## src/rtl/uart_pkg.sv

```systemverilog
// Shared types and constants for the UART receive-FIFO read arbiter.
package uart_pkg;

  localparam int DATA_BITS_DEF = 8;
  localparam int NUM_REQ       = 2;
  localparam int POP_CNT_W     = 16;

  typedef enum logic [1:0] {
    IDLE    = 2'd0,
    POP     = 2'd1,
    SETTLE  = 2'd2,
    DELIVER = 2'd3
  } state_t;

endpackage

```

## src/rtl/rr_arb2.sv

```systemverilog
// Two-way round-robin pick: a sole requester wins, a tie goes to the one not granted last.
module rr_arb2
  import uart_pkg::*;
(
  input  logic [NUM_REQ-1:0] req,
  input  logic               last_grant,
  output logic               grant,
  output logic               grant_valid
);

  always_comb begin
    grant_valid = |req;
    grant       = (&req) ? ~last_grant : req[1];
  end

endmodule

```

## src/rtl/rx_fifo_read_arb.sv

```systemverilog
// Pops one character from the RX FIFO on behalf of one of two requesters and
// hands it over on that requester's rd_valid/rd_ready channel.
module rx_fifo_read_arb
  import uart_pkg::*;
#(
  parameter int DATA_BITS     = DATA_BITS_DEF,
  parameter int POP_CYCLES    = 1,
  parameter int SETTLE_CYCLES = 1
) (
  input  logic                 clk,
  input  logic                 rst,
  input  logic                 fifo_empty,
  input  logic                 fifo_overflow,
  input  logic [DATA_BITS-1:0] fifo_data,
  input  logic                 bist_mode,
  output logic                 pop_data,
  input  logic [NUM_REQ-1:0]   req,
  input  logic [NUM_REQ-1:0]   rd_ready,
  output logic [NUM_REQ-1:0]   rd_valid,
  output logic [DATA_BITS-1:0] rd_data,
  output logic                 busy,
  output logic                 ovf_sticky,
  input  logic                 clr_status,
  output logic [POP_CNT_W-1:0] pop_cnt,
  output state_t               state_dbg
);

  localparam logic [1:0] POP_LAST    = 2'(POP_CYCLES - 1);
  localparam logic [1:0] SETTLE_LAST = 2'(SETTLE_CYCLES - 1);

  state_t     state;
  logic [1:0] cnt;
  logic       grant_q;
  logic       last_grant;
  logic       arb_grant;
  logic       arb_valid;
  logic       deliver_done;

  rr_arb2 u_arb (
    .req         (req),
    .last_grant  (last_grant),
    .grant       (arb_grant),
    .grant_valid (arb_valid)
  );

  // Handshake: rd_valid[g] rises with rd_data already stable and stays up until
  // rd_ready[g] is sampled high; the transfer happens on that edge. rd_ready of
  // the other requester has no effect.
  assign deliver_done = (state == DELIVER) && rd_ready[grant_q];
  assign state_dbg    = state;

  always_ff @(posedge clk) begin
    if (rst) begin
      state      <= IDLE;
      cnt        <= '0;
      grant_q    <= 1'b0;
      last_grant <= 1'b1;
      pop_data   <= 1'b0;
      rd_valid   <= '0;
      rd_data    <= '0;
      busy       <= 1'b0;
      ovf_sticky <= 1'b0;
      pop_cnt    <= '0;
    end else begin
      ovf_sticky <= fifo_overflow | (ovf_sticky & ~clr_status);
      if (clr_status) begin
        pop_cnt <= '0;
      end else if (deliver_done) begin
        pop_cnt <= pop_cnt + 1'b1;
      end

      case (state)
        IDLE: begin
          if (!bist_mode && !fifo_empty && arb_valid) begin
            state    <= POP;
            grant_q  <= arb_grant;
            pop_data <= 1'b1;
            busy     <= 1'b1;
            cnt      <= '0;
          end
        end
        POP: begin
          if (cnt == POP_LAST) begin
            state    <= SETTLE;
            pop_data <= 1'b0;
            cnt      <= '0;
          end else begin
            cnt <= cnt + 1'b1;
          end
        end
        SETTLE: begin
          // FIFO output has settled after the pop; capture it for delivery.
          if (cnt == SETTLE_LAST) begin
            state    <= DELIVER;
            rd_data  <= fifo_data;
            rd_valid <= grant_q ? 2'b10 : 2'b01;
            cnt      <= '0;
          end else begin
            cnt <= cnt + 1'b1;
          end
        end
        DELIVER: begin
          if (deliver_done) begin
            state      <= IDLE;
            rd_valid   <= '0;
            last_grant <= grant_q;
            busy       <= 1'b0;
          end
        end
        default: state <= IDLE;
      endcase
    end
  end

endmodule

```

## config.mk

```make
export PLATFORM = ihp-sg13g2
export DESIGN_NAME = rx_fifo_read_arb
export DESIGN_NICKNAME = d
export VERILOG_FILES = /design/src/rtl/uart_pkg.sv /design/src/rtl/rr_arb2.sv /design/src/rtl/rx_fifo_read_arb.sv
export SDC_FILE = /design/constraint.sdc
export NUM_CORES = 1
export LEC_CHECK = 0
export BUFFER_PORTS_ARGS = -buffer_cell sg13g2_buf_2
export CORE_ASPECT_RATIO = 0.9
export CORE_MARGIN = 20
export CORE_UTILIZATION = 30
export CTS_CLUSTER_SIZE = 4
export DETAILED_ROUTE_END_ITERATION = 10
export SLEW_MARGIN = 10
export SYNTH_ARGS = -nofsm -noshare
export SYNTH_HDL_FRONTEND = slang
export SYNTH_HIERARCHICAL = 1
export SYNTH_SLANG_ARGS = --single-unit
```

## constraint.sdc

```tcl
create_clock -name clk -period 1.15 [get_ports clk]
set_clock_uncertainty 0.05 [all_clocks]
set_input_delay 0.115 -clock clk [delete_from_list [all_inputs] [get_ports clk]]
set_output_delay 0.115 -clock clk [all_outputs]
set_load 0.02 [all_outputs]
```

# Word level (Yosys, flattened, before mapping)
# Index checks and enable logic that the tools add are counted.
word_totals:
  regBits: 35
  in_bits: 18
op_classes:
  order_cmp: 1
  eq_ne: 7
  add_sub_neg: 2
  bitwise_logic: 4
  n_reduce_logical: 23
  n_mux: 19
op_table:
  columns: ["operator", "n"]
  rows:
  - ["16-bit by 1-bit adder with 16-bit output, second input constant", 1]
  - ["2-bit 2-to-1 mux", 8]
  - ["2-bit AND reduction", 5]
  - ["3-bit AND reduction", 3]
  - ["2-bit != test, second input constant", 4]
  - ["2-bit case mux with 2 select lines", 2]
  - ["2-bit case mux with 4 select lines", 1]
  - ["2-bit nonzero test", 4]
  - ["1-bit 2-to-1 mux", 6]
  - ["2-bit OR reduction", 3]
  - ["2-bit == test, second input constant", 2]
  - ["2-bit logical NOT", 2]
  - ["1-bit case mux with 2 select lines", 2]
  - ["4-bit AND reduction", 1]
  - ["1-bit logical AND", 3]
  - ["2-bit by 1-bit adder with 2-bit output, second input constant", 1]
  - ["2-bit by 1-bit == test with 1-bit output, second input constant", 1]
  - ["1-bit logical NOT", 2]
  - ["1-bit by 2-bit < comparator with 1-bit output, second input constant", 1]
  - ["1-bit inverter", 2]
  - ["1-bit bitwise AND", 1]
  - ["1-bit OR", 1]

# Logic depth before layout (Yosys ltp)
# Gate-level depths: netlist of the first run.
logic_depth:
  depth_word: 5
  depth_mapped: 6
  depth_no_buf: 5

# Modules after synthesis
# The synthesis of the first run kept the hierarchy.
modules_own_cells:
  columns: ["module", "area_per_inst_um2", "cells_each", "instances"]
  rows:
  - ["rx_fifo_read_arb", 3100.8, 182, 1]
  - ["rr_arb2", 23.6, 3, 1]

# Least setup slack after synthesis of the first run
# Ideal clock, no wire load.
synth_path:
  path_kind: "register to register"
  startpoint: "register pop_cnt[0]"
  endpoint: "register pop_cnt[14]"
  path_slack_ps: -94
  t_arrival_ps: 1068
  synth_period_minus_slack_ps: 1244
  path_stages_with_launch: 6
  path_cell_list: "dfrbpq_1 and4_2 nand4_1 buf_4 or3_1 a21oi_1"
synth_between:
  elab_chain_cells: 1
synth_rtl:
  columns: ["element", "line", "rtl"]
  rows:
  - ["start: declaration", "rx_fifo_read_arb.sv:24", "output logic [POP_CNT_W-1:0] pop_cnt,"]
  - ["start signal: assignment", "rx_fifo_read_arb.sv:69", "pop_cnt <= pop_cnt + 1'b1;"]
  - ["16-bit by 1-bit adder with 16-bit output", "rx_fifo_read_arb.sv:69", null]
# No other way between the ends.
# A chain may end at the register's enable or synchronous reset.

# Worst setup path after layout of the first run
layout_path:
  startpoint: "register pop_cnt[3]"
  endpoint: "register pop_cnt[10]"
# Same word-level chain as after synthesis.

==> results of run 1 <==
## layout make-up
cell class,count,area share
clock buffers,11,0.0334
clock inverters,5,0.00627
inverters,7,0.00878
multi-input cells,135,0.301
flip-flops and latches,35,0.399
tie cells,35,0.0585
repair buffers,84,0.194
## per-stage QoR
stage | setup TNS, ns | cell area [sq um]
4_1_cts | 0 | 4250
2_1_floorplan | 0 | 3390
3_5_place_dp | 0 | 3940
6_report | 0 | 4340
3_3_place_gp | 0 | 3940
5_1_grt | -0.00888 | 4340
## cell usage after synthesis, drive strengths merged
master / instances / area [sq um]
dfrbpq: 35 / 1710
or4: 1 / 14.5
nand4: 7 / 76.2
mux2: 2 / 38.1
tiehi: 1 / 7.26
buf: 7 / 74.4
a21oi: 27 / 245
o21ai: 13 / 118
and2: 5 / 45.4
nor2b: 3 / 27.2
nor2: 15 / 109
or2: 2 / 18.1
xnor2: 1 / 14.5
nor3: 1 / 9.07
a22oi: 1 / 10.8
a221oi: 2 / 29.0
and4: 3 / 45.4
nand2b: 2 / 18.1
nor4: 1 / 10.9
inv: 7 / 38.1
xor2: 6 / 87.1
or3: 8 / 107
nand3: 7 / 63.5
nand2: 28 / 203
## critical path, delay by kind of cell (launching register included)
family / cells / cell delay, ns
compound gates: 1 / 0.07
simple gates: 3 / 0.50
buf+inv: 2 / 0.20
flops: 1 / 0.20
## worst paths after layout
path                                         startpoint                  endpoint  depth (start not counted)
worst max-delay path            pop_cnt[3]$_SDFFE_PP0P_  pop_cnt[10]$_SDFFE_PP0P_                          6
worst min-delay path                       fifo_data[0]   rd_data[0]$_SDFFE_PP0P_                          3
worst max register to register  pop_cnt[3]$_SDFFE_PP0P_  pop_cnt[10]$_SDFFE_PP0P_                          6
worst min register to register  rd_data[7]$_SDFFE_PP0P_   rd_data[7]$_SDFFE_PP0P_                          2
## cells by family (layout without fill, tap and decap cells)
kind of cell / after synthesis / in the layout / synth area share
simple gates: 83 / 83 / 0.239
compound gates: 43 / 43 / 0.129
flops: 35 / 35 / 0.549
buf+inv: 14 / 107 / 0.0360
xor+xnor: 7 / 7 / 0.0325
mux: 2 / 2 / 0.0122
other cells: 1 / 35 / 0.00232
## where the power goes
| part | internal, uW | switching (uW) | total [uW] |
|---|---|---|---|
| Combinational | 83.5 | 104 | 187 |
| Clock | 319 | 307 | 626 |
| Sequential | 1680 | 12.1 | 1700 |
| Total | 2090 | 423 | 2510 |
## flip-flops by register name, indices dropped and copies added (netlist names)
| register | cells |
|---|---|
| state_dbg | 2 |
| last_grant | 1 |
| rd_data | 8 |
| pop_cnt | 16 |
| grant_q | 1 |
| busy | 1 |
| pop_data | 1 |
| rd_valid | 2 |
| ovf_sticky | 1 |
| cnt | 2 |
## what timing repair did
item / 4_1_cts / 5_1_grt
gates resized for setup: 0 / 9
hold endpoints to repair: 9 / 1
hold buffers: 8 / 1
endpoints found under the setup margin: 0 / 6
setup buffers: 0 / 3
## metal layers
metal	vias up	track usage	share of wire
Metal2	664	0.104	0.52
Metal1	886	-	-
Metal3	4	0.0814	0.47
Metal4	0	0	0.0012
Metal5	-	0	0
==> results.json, run 1 <==
{
  "run_status": "completed",
  "die_x_microns": 148,
  "drtPass1Iterations": 4,
  "cts_made_buffers": 9,
  "max-cap-violations": 0,
  "r2r_slack_ns": 0.03,
  "setup_slack_ns": 0.0312,
  "drv_slew": 0,
  "rows": 24,
  "final-hold-violation-count": 0,
  "clk_latency_ns": 0.23,
  "core-area_sq_mm": 0.00971,
  "max_freq_mhz": 894,
  "drt-initial-drc-count": 70,
  "dp.cells": 284,
  "vias_per_cell": 4.98,
  "routedWlPerCell_microns": 21.2,
  "metal2Wirelength_mm": 3.46,
  "nWellTaps": 0,
  "relSlewSlack": 0.924,
  "leakagePower_uw": 0.349,
  "antenna_found_initial": 0,
  "start_util": 0.322,
  "cp_slowest_cell": "and4_2",
  "overflow": 0,
  "holdWs_ns": 0.0119,
  "fillers": 626,
  "place_congestion": 0.526,
  "cpPeakStageDelay_ns": 0.22,
  "dpl.hpwl_mm": 5.16,
  "syn_to_final_growth_pct": 38.9,
  "nets": 325,
  "cp.required_ns": 1.21,
  "syn_inst": 185,
  "grt_pass1_wl_mm": 10.1,
  "wl_metal3_mm": 3.13,
  "syn_avg_cell_area_sq_um": 16.9,
  "period_minus_slack_ns": 1.12,
  "grt_pass1_vias": 1627,
  "yosys_warnings": 4,
  "cts_tree": "built",
  "post-place-ws_ns": 0.0184,
  "fin_crit_sh": 0.973,
  "fin_cells": 312,
  "cp_data_arrival_time_ns": 1.18,
  "drive_gt1_frac": 0.260,
  "synth_seq_area_share": 0.549,
  "track_usage": 0.0457,
  "worst_slew_pin_slew_ns": 0.189,
  "multi_input_area_sq_mm": 0.00130,
  "hp-class": "primary input to flip-flop",
  "grt_max_degree": 9,
  "ys_ff_latch": 35,
  "ys_types": 29,
  "end_kind": "flip-flop",
  "clk_pin_slew_ns": 0.04,
  "final_cell_mix": "buf_2, tiehi, nand2_1, dfrbpq_1, a21oi_1",
  "final_util": 0.447,
  "path_class": "flip-flop to flip-flop",
  "drc": 0,
  "cts.sinks": 35,
  "ant_nets": 0,
  "worstSetupStartpointType": "flip-flop",
  "antenna_cells": 0,
  "dieArea_sq_mm": 0.0202,
  "io_pins": 49,
  "cp_max_fo": 8,
  "path_cells": "and4_2 > nand4_1 > buf_4 > buf_1 > or3_2 > a21oi_2",
  "htreeDepth": 3,
  "dr_total_vias": 1554,
  "drv_fanout": 0,
  "setup_violations": 0,
  "final_common_cell": "buf_2",
  "netlist_area_sq_mm": 0.00312,
  "wl_mm": 6.60,
  "finalPower_uw": 2510,
  "clockBufferDepth": 2,
  "cts-root-buf": "buf_4",
  "rsz0062_at_grt": "yes",
  "irDropWorstVdd_mv": 3.76,
  "place.port_buffers": 48,
  "wl_metal4_microns": 8,
  "regArea_sq_mm": 0.00173,
  "power.density_mw_per_mm2": 578,
  "die_y_microns": 137
}
(Power assumes the default switching activity.)
==> run 2: changes to the inputs <==
==> constraint.sdc (replaced) <==
create_clock -name clk -period 1.1 [get_ports clk]
set_clock_uncertainty 0.05 [all_clocks]
set_input_delay 0.11 -clock clk [delete_from_list [all_inputs] [get_ports clk]]
set_output_delay 0.11 -clock clk [all_outputs]
set_load 0.02 [all_outputs]
==> run 2 against run 1 <==
Net effect:
- sequential power is 4% higher
- setup slack worse by 0.024 ns
- final area is 1.2% higher
- sequential share of layout area is 0.46 points lower
- combinational power is 7% higher
==> results.json, run 2 (synthesized netlist as in run 1, its figures left out) <==
{
  "clk_pin_slew_ns": 0.05,
  "max-cap-violations": 0,
  "worst_slew_pin_slew_ns": 0.171,
  "cts_tree": "built",
  "dpl.hpwl_mm": 5.43,
  "hp-class": "primary input to flip-flop",
  "setup_violations": 0,
  "path_class": "flip-flop to flip-flop",
  "htreeDepth": 3,
  "io_pins": 49,
  "vias_per_cell": 5.03,
  "run_status": "completed",
  "grt_pass1_vias": 1709,
  "drc": 0,
  "nWellTaps": 0,
  "top_regs": "pop_cnt: 16 flops, rd_data: 8 flops",
  "fin_crit_sh": 0.994,
  "syn_to_final_growth_pct": 40.5,
  "relSlewSlack": 0.932,
  "cpPeakStageDelay_ns": 0.20,
  "final_cell_mix": "buf_2, tiehi, buf_1, nand2_1, dfrbpq_1",
  "start_util": 0.322,
  "overflow": 0,
  "drv_fanout": 0,
  "routedWlPerCell_microns": 22.1,
  "largest_register_ffs": 16,
  "max_freq_mhz": 915,
  "dr_total_vias": 1609,
  "clockBufferDepth": 2,
  "die_x_microns": 148,
  "rr_worst_depth": 6,
  "dieArea_sq_mm": 0.0202,
  "regMostFlops": "pop_cnt",
  "cts-root-buf": "buf_4",
  "place_congestion": 0.540,
  "fin_area_sq_mm": 0.00439,
  "ant_nets": 0,
  "rsz0062_at_grt": "yes",
  "cts_made_buffers": 9,
  "drv_slew": 0,
  "nets": 333,
  "grt_max_degree": 9,
  "antenna_cells": 0,
  "track_usage": 0.0487,
  "placed_area_sq_mm": 0.00400,
  "irDropWorstVdd_mv": 3.75,
  "hold_depth": 4,
  "cts.sinks": 35,
  "final-hold-violation-count": 0,
  "path_cells": "and4_1 > nand4_1 > buf_4 > buf_8 > or3_1 > a21oi_2",
  "end_kind": "flip-flop",
  "cp_data_arrival_time_ns": 1.15,
  "rows": 24,
  "drt-initial-drc-count": 137,
  "wl_mm": 7.08,
  "fillers": 604,
  "power.density_mw_per_mm2": 599,
  "drive_gt1_frac": 0.256,
  "antenna_found_initial": 0,
  "cp_slowest_cell": "dfrbpq_2",
  "grt_pass1_wl_mm": 10.9,
  "tns_ns": 0,
  "die_y_microns": 137,
  "place.port_buffers": 48,
  "cp_max_fo": 7,
  "core-area_sq_mm": 0.00971,
  "cp.required_ns": 1.16,
  "worstSetupStartpointType": "flip-flop",
  "final_common_cell": "buf_2",
  "drtPass1Iterations": 4,
  "period_minus_slack_ns": 1.09,
  "clk_latency_ns": 0.23,
  "leakagePower_uw": 0.351
}
run 2: changes by cell type in the layout (fill, tap and decap cells not counted):
cell    delta
buf_1      +8
buf_4      +1
buf_8      -1
and2_1     -1
and2_2     +1
run 2: metrics by stage:
stage | setup WS, ns | total power [uW] | cells | util | hold WS [ns]
after detailed placement | -0.0240 | 1970 | 289 | 0.412 | 0.223
after CTS | 0.0000459 | 2650 | 315 | 0.448 | 0.0233
after floorplan | -0.0441 | 1890 | 219 | - | 0.155
final | 0.00712 | 2630 | 320 | 0.452 | 0.0347
after global placement | -0.00109 | 1970 | 289 | 0.412 | 0.220
after global routing | -0.0465 | 2730 | 320 | 0.452 | 0.0278
run 2: final timing paths:
kind | start | endpoint | slack [ns]
max | pop_cnt[7]$_SDFFE_PP0P_ | pop_cnt[12]$_SDFFE_PP0P_ | 0.007
min | clr_status | pop_cnt[9]$_SDFFE_PP0P_ | 0.03
min reg2reg | rd_data[3]$_SDFFE_PP0P_ | rd_data[3]$_SDFFE_PP0P_ | 0.25
max reg2reg | pop_cnt[7]$_SDFFE_PP0P_ | pop_cnt[12]$_SDFFE_PP0P_ | 0.007
run 2: critical path: cells and delay by family (launching register included):
family,cells,cell delay (ns)
compound gates,1,0.07
buf+inv,2,0.21
flops,1,0.20
simple gates,3,0.44
run 2: area by class of cell:
class | count | area (sq um) | share of cell area
multi-input combinational | 135 | 1310 | 0.298
clock inverter | 5 | 27.2 | 0.00620
tie | 35 | 254 | 0.0579
clock buffer | 11 | 145 | 0.0331
timing repair buffer | 92 | 889 | 0.202
inverter | 7 | 38.1 | 0.00868
sequential | 35 | 1730 | 0.394
run 2: per-layer routing:
layer / global-route usage / vias up / wire, microns / share of wire
Metal1: - / 903 / - / -
Metal2: 0.114 / 692 / 3730 / 0.53
Metal3: 0.0835 / 14 / 3280 / 0.46
Metal4: 0 / 0 / 68 / 0.0096
Metal5: 0 / - / 0 / 0
run 2: power by group:
group	switching (uW)	internal (uW)
sequential	13.4	1760
clock	322	333
combinational	110	90.1
total	446	2180
run 2: what timing repair did:
action                                  4_1_cts  5_1_grt
resized for setup                             4        1
endpoints found under the hold margin         9        0
endpoints found under the setup margin        4        7
setup buffers                                 1        5
gates cloned                                  0        0
hold buffers                                  9        0
pin swaps                                     1        2
